`src/rtl/writeback_unit.sv`:
```
// writeback_unit
//   Writeback stage: buffers register-write results from execute in a small
//   FIFO and delivers them one at a time to the register bank using a
//   two-phase toggle strobe. Writes to r15 become a PC load for fetch and
//   never reach the bank. Exposes a per-register pending mask for RAW stalls.
//
//   Optional build macro: WRITEBACK_FWD_EN enables the forwarding port
//   (youngest pending value for fwdAddr). Without it fwdHit/fwdData are 0.
//
// Parameters
//   DEPTH        FIFO entries (power of two, >= 2)
//   HOLD_CYCLES  cycles addrw/dataOut stay stable after a toggle (>= 1)
// Ports
//   clk, rst               clock, asynchronous active-high reset
//   inValid/inAddr/inData  write from execute; inReady = FIFO not full
//   triggerOutw            toggle strobe, one toggle per bank write
//   addrw/dataOut          bank write address/data
//   pcLoad/pcTarget        one-cycle PC load pulse and target
//   pendingMask            bit n set while a write to rn is queued/in flight
//   busy                   FIFO non-empty or FSM not idle
//   fwdAddr/fwdHit/fwdData forwarding query and result
module writeback_unit #(
  parameter int unsigned DEPTH       = 4,
  parameter int unsigned HOLD_CYCLES = 2
) (
  input  logic        clk,
  input  logic        rst,
  input  logic        inValid,
  input  logic [3:0]  inAddr,
  input  logic [31:0] inData,
  output logic        inReady,
  output logic        triggerOutw,
  output logic [3:0]  addrw,
  output logic [31:0] dataOut,
  output logic        pcLoad,
  output logic [31:0] pcTarget,
  output logic [15:0] pendingMask,
  output logic        busy,
  input  logic [3:0]  fwdAddr,
  output logic        fwdHit,
  output logic [31:0] fwdData
);

  localparam int unsigned PW = $clog2(DEPTH);
  localparam int unsigned HW = (HOLD_CYCLES > 1) ? $clog2(HOLD_CYCLES) : 1;

  typedef logic [PW-1:0] ptr_t;
  typedef logic [PW:0]   cnt_t;
  typedef logic [HW-1:0] hcnt_t;
  typedef enum logic [1:0] {IDLE, LAUNCH, HOLD} state_t;

  logic [3:0]  mem_addr [DEPTH];
  logic [31:0] mem_data [DEPTH];
  ptr_t        head, tail;
  cnt_t        count;
  logic [DEPTH-1:0] valid;

  state_t      state, state_nx;
  hcnt_t       holdCnt, holdCnt_nx;
  logic [3:0]  ifAddr;
  logic [31:0] ifData;

  logic push, pop, do_toggle, do_pcload;

  // inReady uses the pre-pop count, so a full FIFO refuses even while popping
  assign inReady = (count != cnt_t'(DEPTH));
  assign push    = inValid & inReady;
  assign busy    = (count != '0) || (state != IDLE);

  always_comb begin
    state_nx   = state;
    holdCnt_nx = holdCnt;
    pop        = 1'b0;
    do_toggle  = 1'b0;
    do_pcload  = 1'b0;
    case (state)
      IDLE: begin
        if (count != '0) begin
          pop      = 1'b1;
          state_nx = LAUNCH;
        end
      end
      LAUNCH: begin
        if (ifAddr == 4'd15) begin
          do_pcload = 1'b1;
          state_nx  = IDLE;
        end else begin
          do_toggle  = 1'b1;
          holdCnt_nx = hcnt_t'(HOLD_CYCLES - 1);
          state_nx   = HOLD;
        end
      end
      HOLD: begin
        if (holdCnt == '0) state_nx = IDLE;
        else               holdCnt_nx = holdCnt - hcnt_t'(1);
      end
      default: state_nx = IDLE;
    endcase
  end

  always_ff @(posedge clk or posedge rst) begin
    if (rst) begin
      state   <= IDLE;
      holdCnt <= '0;
    end else begin
      state   <= state_nx;
      holdCnt <= holdCnt_nx;
    end
  end

  always_ff @(posedge clk or posedge rst) begin
    if (rst) begin
      head  <= '0;
      tail  <= '0;
      count <= '0;
    end else begin
      if (push) tail <= tail + ptr_t'(1);
      if (pop)  head <= head + ptr_t'(1);
      case ({push, pop})
        2'b10:   count <= count + cnt_t'(1);
        2'b01:   count <= count - cnt_t'(1);
        default: ;
      endcase
    end
  end

  // Storage needs no reset: only entries flagged by 'valid' are ever observed
  always_ff @(posedge clk) begin
    if (push) begin
      mem_addr[tail] <= inAddr;
      mem_data[tail] <= inData;
    end
  end

  always_ff @(posedge clk or posedge rst) begin
    if (rst) begin
      ifAddr      <= '0;
      ifData      <= '0;
      addrw       <= '0;
      dataOut     <= '0;
      triggerOutw <= 1'b0;
      pcLoad      <= 1'b0;
      pcTarget    <= '0;
    end else begin
      pcLoad <= do_pcload;
      if (pop) begin
        ifAddr <= mem_addr[head];
        ifData <= mem_data[head];
        // bank address/data move only here, one cycle ahead of the toggle
        if (mem_addr[head] != 4'd15) begin
          addrw   <= mem_addr[head];
          dataOut <= mem_data[head];
        end
      end
      if (do_toggle) triggerOutw <= ~triggerOutw;
      if (do_pcload) pcTarget <= ifData;
    end
  end

  // Entry i is live when its distance from head is below count
  always_comb begin
    valid = '0;
    for (int unsigned i = 0; i < DEPTH; i++)
      valid[i] = ({1'b0, ptr_t'(i) - head} < count);
  end

  always_comb begin
    pendingMask = '0;
    for (int unsigned i = 0; i < DEPTH; i++)
      if (valid[i]) pendingMask[mem_addr[i]] = 1'b1;
    if (state != IDLE) pendingMask[ifAddr] = 1'b1;
  end

`ifdef WRITEBACK_FWD_EN
  ptr_t fidx;

  // Oldest-first scan with overwrite, so the youngest match ends up winning;
  // the in-flight entry is older than anything in the FIFO.
  always_comb begin
    fwdHit  = 1'b0;
    fwdData = '0;
    fidx    = '0;
    if ((state != IDLE) && (ifAddr == fwdAddr)) begin
      fwdHit  = 1'b1;
      fwdData = ifData;
    end
    for (int unsigned k = 0; k < DEPTH; k++) begin
      fidx = head + ptr_t'(k);
      if (({1'b0, ptr_t'(k)} < count) && (mem_addr[fidx] == fwdAddr)) begin
        fwdHit  = 1'b1;
        fwdData = mem_data[fidx];
      end
    end
  end
`else
  logic unused_fwd;
  assign unused_fwd = ^fwdAddr;
  assign fwdHit     = 1'b0;
  assign fwdData    = '0;
`endif

endmodule
```
`config.mk`:
```
export PLATFORM = asap7
export DESIGN_NAME = writeback_unit
export DESIGN_NICKNAME = d
export VERILOG_FILES = /design/src/rtl/writeback_unit.sv
export SDC_FILE = /design/constraint.sdc
export NUM_CORES = 1
export LEC_CHECK = 0
export BUFFER_PORTS_ARGS = -buffer_cell BUFx2_ASAP7_75t_R
export CAP_MARGIN = 20
export CORE_MARGIN = 3
export CORE_UTILIZATION = 45
export CORNER = BC
export CTS_CLUSTER_SIZE = 16
export DETAILED_ROUTE_END_ITERATION = 6
export PLACE_DENSITY = 0.76
export SETUP_SLACK_MARGIN = 20.0
export SLEW_MARGIN = 5
export SYNTH_ARGS = -nofsm -noshare
export SYNTH_HDL_FRONTEND = slang
export SYNTH_SLANG_ARGS = --single-unit
```
`constraint.sdc`:
```
# times in ps, capacitances in fF
create_clock -name clk -period 560 [get_ports clk]
set_clock_uncertainty 15 [all_clocks]
set_input_delay 112 -clock clk [delete_from_list [all_inputs] [get_ports clk]]
set_output_delay 112 -clock clk [all_outputs]
set_load 3 [all_outputs]
```
==> run summary, run 1 <==
IO Pins -> 164
DR vias/cell -> 6.90
PD cells -> 22200 nW/um2
R2R Path Start -> head[0]
Yosys reg bits -> 260
Die Span Y -> 26.3 um
Cells after DPL -> 1679
Synth Area per Inst -> 0.135 um2
DP Wirelength -> 2.71 mm
Fin cells -> 1730
Largest net degree at the start of global routing -> 95
R2R depth -> 7
Detail Route Antenna Nets -> 0
Most frequent cell after synthesis -> AO21x1
Final WS setup -> 83.3 ps
GR Util M2 -> 0.150
Post-place setup slack -> 159 ps
Critical Path Sink Type -> output port
PortBufs -> 126
Reg-to-Reg End -> addrw[3]
# diodes -> 0
Worst Hold Slack -> 24.5 ps
Endpoints failing hold -> 0
Number of global-route vias before repair -> 10.5k
Row count -> 74
Total GRT Usage -> 0.0625
DRC violations left -> 0
Global route overflow -> 0
CP endpoint -> pendingMask[11]
Post-synth top area cell -> DFFASRHQNx1
Peak VDD IR -> 7310 uV
Synth async-reset ratio -> 0.446
Critical Path Start -> head[0]
Area of the core -> 405 um2
Worst-path clk slew -> 12 ps
Startpoint Class -> flop
Reg2reg setup slack -> 160 ps
Critical path arrival -> 350 ps
GR Layer Usage M3 -> 0.114
Drt pass-1 iters -> 4
Rel. slew slack -> 0.246
Ranking of synthesized cells by area -> DFFASRHQNx1, DFFHQNx1, AO21x1
DR iter-0 viols -> 289
# resized after CTS -> 0
YS warnings -> 1
TNS Setup -> 0 ps
Endpoints failing setup -> 0
GR peak layer -> M2
Post-Syn Instances -> 1375
Period utilization -> 0.851
Maximum clock rate -> 2.10 GHz
Post-CTS Setup Bufs -> 0
Nets -> 1605
Synth top area share -> 0.237
CP max FO -> 37
TritonCTS Buffers -> 29
Via Count -> 11.9k
Die Span X -> 26.3 um
Min-Delay Path Depth -> 1
Die footprint -> 691 um2
Num Clock Sinks -> 260
WL final -> 3.75 mm
Predominant post-synthesis flop cell -> DFFHQNx1
Synthesized cell area -> 185 um2
Final worst path period need -> 477 ps
Synth cell count leaders -> AO21x1, NOR2x1, INVx1, DFFHQNx1, DFFASRHQNx1
Slew @ Worst Pin -> 241 ps
GR Util M4 -> 0.0262
CTS max path bufs -> 3
Share of layout cells above drive strength 1 -> 0.219
CTS Hold Bufs -> 0
Root Buffer -> BUFx4
Crit path required time -> 433 ps
Worst Hold Class -> flop to flop
RSZ-0062 raised after global routing -> no
GPL Wtd Cong -> 0.589
Slew Viols, Final -> 0
Kind of critical path -> flop to output port
Leak Pwr -> 103 nW
Htree depth -> 1
WL per Instance -> 2.17 um
First-pass GRT wire length -> 5.76 mm
Starting density of the core -> 0.458
Clock Latency Late Sink -> 77 ps
Yosys cell types -> 35
Post-synthesis sequential area ratio -> 0.464
Max-cap violations -> 0
Area Growth Syn to Fin -> 10.2%
TritonCTS clock tree -> done
Outcome -> finished clean
-- report_power, final --
part	leakage, nW	internal, mW	switching (mW)
registers	36.4	1.35	0.328
logic	60.6	1.06	1.21
clock network	6.33	0.326	0.246
total	103	2.74	1.79
-- registers in the layout, indices dropped and copies added (netlist names) --
name and flops:
mem_data 128, dataOut 32, ifData 32, pcTarget 32, mem_addr 16, addrw 4
ifAddr 4, count 3, head 2, state 2, tail 2, holdCnt 1
pcLoad 1, triggerOutw 1
-- metal layers --
| layer | share of wire | wire length (um) |
|---|---|---|
| M3 | 0.43 | 1620 |
| M2 | 0.40 | 1520 |
| M7 | 0 | 0 |
| M4 | 0.12 | 462 |
| M5 | 0.039 | 148 |
| M6 | 0 | 0 |
-- worst min path at each step --
stage                start          end
3_3_place_gp   dataOut[16]  dataOut[16]
3_5_place_dp   dataOut[22]  dataOut[22]
5_1_grt        dataOut[17]  dataOut[17]
6_report       dataOut[17]  dataOut[17]
2_1_floorplan  dataOut[10]  dataOut[10]
4_1_cts        dataOut[22]  dataOut[22]
-- final cells by class --
type                            instances  area, um2
Fill cell                            2044        201
Sequential cell                       260       86.0
Multi-Input combinational cell        816       81.1
Timing Repair Buffer                  142       11.5
Inverter                              164       7.19
Clock buffer                           46       7.12
Tie cell                              149       6.52
Tap cell                              148       4.32
Clock inverter                          5      0.379
-- logic make-up after synthesis --
| group | synth area share |
|---|---|
| DFF | 0.464 |
| buffers and inverters | 0.0988 |
| and+or+nand+nor | 0.182 |
| other | 0.000472 |
| AOI/OAI and AO/OA | 0.247 |
| xor gates and xnor gates | 0.00693 |
-- critical path, cell delays in order, from the launching register on --
cell and delay, ps:
DFFASRHQNx1 99, BUFx3 50, OA21x2 27, AO21x1 21, AND3x1 27, AO221x1 25
BUFx2 17
-- layout by cell type (no fill, tap or decap), drive strengths merged --
| cell | synthesis | layout |
|---|---|---|
| AO21 | 216 | 216 |
| NOR2 | 188 | 188 |
| BUF | 133 | 188 |
| INV | 164 | 169 |
| DFFHQN | 144 | 144 |
| DFFASRHQN | 116 | 116 |
| TIEHI | 1 | 116 |
| NAND2 | 112 | 112 |
| OA21 | 67 | 67 |
| OA211 | 42 | 42 |
| AOI21 | 40 | 40 |
| TIELO | 1 | 33 |
| AOI211 | 32 | 32 |
| AND3 | 29 | 29 |
| AO221 | 23 | 23 |
| AND2 | 22 | 22 |
| AND4 | 11 | 11 |
| XNOR2 | 8 | 8 |
| OR3 | 7 | 7 |
| NOR3 | 5 | 5 |
| AO222 | 3 | 3 |
| OA22 | 2 | 2 |
| AO211 | 2 | 2 |
| AND5 | 2 | 2 |
| OR4 | 1 | 1 |
| OR5 | 1 | 1 |
| OR2 | 1 | 1 |
| OAI21 | 1 | 1 |
| OAI22 | 1 | 1 |
-- stage by stage --
step,area (um2),power [mW],util
floorplan,192,3.69,-
global placement,196,3.94,0.483
detailed placement,197,3.97,0.486
CTS,204,4.54,0.504
global route,204,4.70,0.504
finish,204,4.53,0.504
(Power assumes the default switching activity.)
==> run 2: changes to the inputs <==
==> constraint.sdc (replaced) <==
# times in ps, capacitances in fF
create_clock -name clk -period 610 [get_ports clk]
set_clock_uncertainty 15 [all_clocks]
set_input_delay 122 -clock clk [delete_from_list [all_inputs] [get_ports clk]]
set_output_delay 122 -clock clk [all_outputs]
set_load 3 [all_outputs]
==> run 2 against run 1 <==
Compared with the run above: the run now ends with slew limit unresolved; clock power is 10% lower; wire length fell by 0.53%; power shrank 8.3%; hold slack improved by 0.069 ps; sequential power is 8% lower; critical path depth rose by 1; die area unchanged; sequential share of layout area up 0.094 points; global-route usage barely moved; largest cell class unchanged; highest routed layer unchanged.
==> run summary, run 2 (same netlist as run 1, synthesis figures left out) <==
Outcome -> complete, but fails checks
Failing checks -> slew limit
Total GRT Usage -> 0.0624
CP max FO -> 43
Htree depth -> 1
Rel. slew slack -> -0.0105
Global route overflow -> 0
Kind of critical path -> flop to output port
First-pass GRT wire length -> 5.73 mm
Maximum clock rate -> 1.90 GHz
Detail Route Antenna Nets -> 0
Area Growth Syn to Fin -> 9.91%
WL per Instance -> 2.16 um
GPL Wtd Cong -> 0.590
PortBufs -> 126
Fin area -> 204 um2
Crit path required time -> 473 ps
WL final -> 3.73 mm
Most flop-heavy register -> mem_data
Num Clock Sinks -> 260
Share of layout cells above drive strength 1 -> 0.217
Post-place setup slack -> 111 ps
CTS Hold Bufs -> 0
Placed Area -> 196 um2
Clock Latency Late Sink -> 79 ps
TritonCTS Buffers -> 30
Critical Path Sink Type -> output port
DR vias/cell -> 6.96
Area of the core -> 405 um2
Max-cap violations -> 0
PD cells -> 20400 nW/um2
Die Span Y -> 26.3 um
Post-CTS Setup Bufs -> 0
Critical path arrival -> 391 ps
Commonest non-fill, non-tap cells in the layout -> AO21x1, NOR2x1, INVx1
Period utilization -> 0.865
Commonest non-fill, non-tap cell in the layout -> AO21x1
Slew Viols, Final -> 19
TNS Setup -> 0 ps
DRC violations left -> 0
# diodes -> 0
Drt pass-1 iters -> 4
Nets -> 1601
Via Count -> 12.0k
Largest net degree at the start of global routing -> 130
Endpoints failing hold -> 0
Starting density of the core -> 0.458
Die Span X -> 26.3 um
Row count -> 74
Peak VDD IR -> 4910 uV
Die footprint -> 691 um2
Core Util, Final -> 0.503
TritonCTS clock tree -> done
Endpoints failing setup -> 0
Startpoint Class -> flop
DP Wirelength -> 2.68 mm
# resized after CTS -> 0
Fin cells -> 1727
Number of global-route vias before repair -> 10.6k
Cells after DPL -> 1674
Final worst path period need -> 528 ps
IO Pins -> 164
Root Buffer -> BUFx4
Leak Pwr -> 102 nW
Final WS setup -> 82.5 ps
DR iter-0 viols -> 280
Worst-path clk slew -> 12 ps
CTS max path bufs -> 3
Max FFs per register -> 128
RSZ-0062 raised after global routing -> no
Slew @ Worst Pin -> 323 ps
Worst Hold Class -> flop to flop
run 2: cell types whose count changed in the layout (fill, tap and decap cells not counted), sizes merged:
cell	previous run	this run
INV	169	167
BUF	188	185
CKINVDC	0	2
run 2: where the power goes:
part	switching (mW)	internal, mW	leakage, nW
Combinational	1.11	0.989	59.8
Sequential	0.302	1.24	36.4
Clock	0.227	0.286	6.08
Total	1.64	2.51	102
run 2: final timing paths:
check / start / to / slack, ps / depth (start not counted)
worst min-delay path: dataOut[7] / dataOut[7] / 25 / 1
max in group asynchronous: rst / pcTarget[15] / 395 / 3
worst min register to register: dataOut[7] / dataOut[7] / 25 / 1
worst max-delay path: head[1] / pendingMask[2] / 82 / 7
worst max register to register: head[1] / dataOut[15] / 106 / 7
min in group asynchronous: rst / pcLoad / 77 / 2
run 2: per-stage QoR:
stage	hold slack (ps)	power (mW)
after global routing	25.7	4.30
after CTS	24.9	4.15
after global placement	24.5	3.61
final	24.5	4.15
after detailed placement	24.7	3.64
after floorplan	23.1	3.38
run 2: worst max-delay path: stages (launching register included):
cell         delay, ps
DFFASRHQNx1         39
BUFx3               37
INVx1               97
OA21x2              37
AO21x1              22
AND3x1              25
AO221x1             24
BUFx2               17
run 2: per-layer routing:
layer / up-vias / global-route usage / wire [um]
M2: 6467 / 0.151 / 1500
M1: 4699 / - / -
M6: 0 / 0 / 0
M4: 139 / 0.0216 / 421
M7: - / 0 / 0
M3: 717 / 0.113 / 1620
M5: 0 / 0.0209 / 186
run 2: layout make-up:
class                   count  area, um2
well taps                 148       4.32
clock inverters             5      0.875
fillers                  2041        201
flip-flops and latches    260       86.0
multi-input cells         816       81.1
inverters                 164       7.19
tie cells                 149       6.52
clock buffers              48       6.90
repair buffers            137       10.7
==> run 3: changes to the inputs <==
--- a/config.mk
+++ b/config.mk
@@ -7,6 +7,7 @@
 export LEC_CHECK = 0
 export BUFFER_PORTS_ARGS = -buffer_cell BUFx2_ASAP7_75t_R
 export CAP_MARGIN = 20
+export CORE_ASPECT_RATIO = 0.9
 export CORE_MARGIN = 3
 export CORE_UTILIZATION = 45
 export CORNER = BC
==> run 3 against run 2 <==
Compared with the run above: global-route usage is 0.11 points higher; cell count shrank 1.7%; the run now ends clean; flip-flop and latch count unchanged; setup slack improved by 55 ps; first-iteration DRC count is 13% higher.
==> run summary, run 3 (same netlist as run 1, synthesis figures left out) <==
Row count -> 70
Peak VDD IR -> 5910 uV
GR Util M4 -> 0.0256
TritonCTS Buffers -> 20
Final worst path period need -> 472 ps
M4 WL -> 442 um
Rel. slew slack -> 0.205
Kind of critical path -> flop to output port
Leak Pwr -> 103 nW
Placed Area -> 196 um2
Worst Hold Slack -> 24.3 ps
WL final -> 3.80 mm
IO Pins -> 164
Area Growth Syn to Fin -> 9.60%
Worst-path clk slew -> 11 ps
Slew @ Worst Pin -> 255 ps
Num Clock Sinks -> 260
GR Layer Usage M3 -> 0.112
Final WS setup -> 138 ps
Clock Latency Late Sink -> 71 ps
Worst Hold Class -> flop to flop
Critical path arrival -> 335 ps
Nets -> 1592
Commonest non-fill, non-tap cells in the layout -> AO21x1, NOR2x1, INVx1
Detail Route Antenna Nets -> 0
Global route overflow -> 0
TritonCTS clock tree -> done
Startpoint Class -> flop
WL per Instance -> 2.24 um
Maximum clock rate -> 2.12 GHz
Drt pass-1 iters -> 4
GR Util M2 -> 0.154
Endpoints failing hold -> 0
Max FFs per register -> 128
Starting density of the core -> 0.459
WL M3 -> 1.62 mm
Area of the core -> 403 um2
Commonest non-fill, non-tap cell in the layout -> AO21x1
Crit path required time -> 473 ps
DRC violations left -> 0
TNS Setup -> 0 ps
Root Buffer -> BUFx8
DR vias/cell -> 7.05
GR peak layer -> M2
Endpoints failing setup -> 0
Die Span X -> 27.4 um
CP max FO -> 24
RSZ-0062 raised after global routing -> no
Die footprint -> 691 um2
Psw -> 1.66 mW
PortBufs -> 126
# diodes -> 0
Via Count -> 12.0k
Most flop-heavy register -> mem_data
First-pass GRT wire length -> 5.81 mm
M2 WL -> 1.55 mm
Slew Viols, Final -> 0
Max-cap violations -> 0
Post-CTS Setup Bufs -> 0
Die Span Y -> 25.2 um
Post-place setup slack -> 192 ps
Fin area -> 203 um2
CTS max path bufs -> 3
Comb pwr share -> 0.501
Number of global-route vias before repair -> 10.5k
Htree depth -> 1
Sequential share of power -> 0.370
Pint -> 2.52 mW
Total GRT Usage -> 0.0635
Period utilization -> 0.774
# resized after CTS -> 0
Largest net degree at the start of global routing -> 130
Critical Path Sink Type -> output port
Clock network power share -> 0.129
Switching part of the total -> 0.397
Share of layout cells above drive strength 1 -> 0.206
DR iter-0 viols -> 315
Outcome -> finished clean
GPL Wtd Cong -> 0.587
PD cells -> 20600 nW/um2
CTS Hold Bufs -> 0
DP Wirelength -> 2.74 mm
-- run 3: changes by cell type in the layout (fill, tap and decap cells not counted), moves of 2 or more --
cell     change
BUFx16f     +17
INVx3        -2
BUFx4        -3
BUFx8       -27
BUFx2        -4
BUFx5        -2
-- run 3: power groups by stage --
stage          Combinational (mW)  Clock, mW  Sequential (mW)
3_3_place_gp                 2.06          0             1.56
6_report                     2.09      0.540             1.55
4_1_cts                      2.09      0.544             1.55
3_5_place_dp                 2.09          0             1.56
5_1_grt                      2.20      0.565             1.57
2_1_floorplan                1.89          0             1.49
-- run 3: final timing paths --
kind	startpoint	end	slack, ps	cells after the start
max reg2reg	head[0]	addrw[1]	193	6
min	dataOut[22]	dataOut[22]	24	1
max in group asynchronous	rst	pcTarget[20]	403	3
min reg2reg	dataOut[22]	dataOut[22]	24	1
max	head[0]	pendingMask[6]	138	6
min in group asynchronous	rst	holdCnt	71	2
-- run 3: through the flow --
stage	util	instances	power [mW]
3_5_place_dp	0.485	1667	3.65
2_1_floorplan	-	1522	3.38
6_report	0.504	1697	4.18
3_3_place_gp	0.484	1665	3.62
5_1_grt	0.504	1697	4.33
4_1_cts	0.504	1697	4.18
-- run 3: final cells by class --
class | count | area (um2)
Sequential cell | 260 | 86.0
Multi-Input combinational cell | 816 | 81.1
Clock buffer | 28 | 6.56
Clock inverter | 2 | 0.729
Tie cell | 149 | 6.52
Tap cell | 140 | 4.08
Fill cell | 2007 | 200
Timing Repair Buffer | 138 | 10.9
Inverter | 164 | 7.19
-- run 3: per-layer routing --
metal / up-vias / part of all wire
M6: 0 / 0
M1: 4668 / -
M4: 134 / 0.12
M2: 6467 / 0.41
M3: 694 / 0.43
M7: - / 0
M5: 0 / 0.051
-- run 3: critical path: stages, from the launching register on --
cell	delay (ps)
DFFASRHQNx1	102
NOR3x1	33
AO211x2	30
AND3x1	24
AO222x2	32
AO221x1	22
BUFx2	17
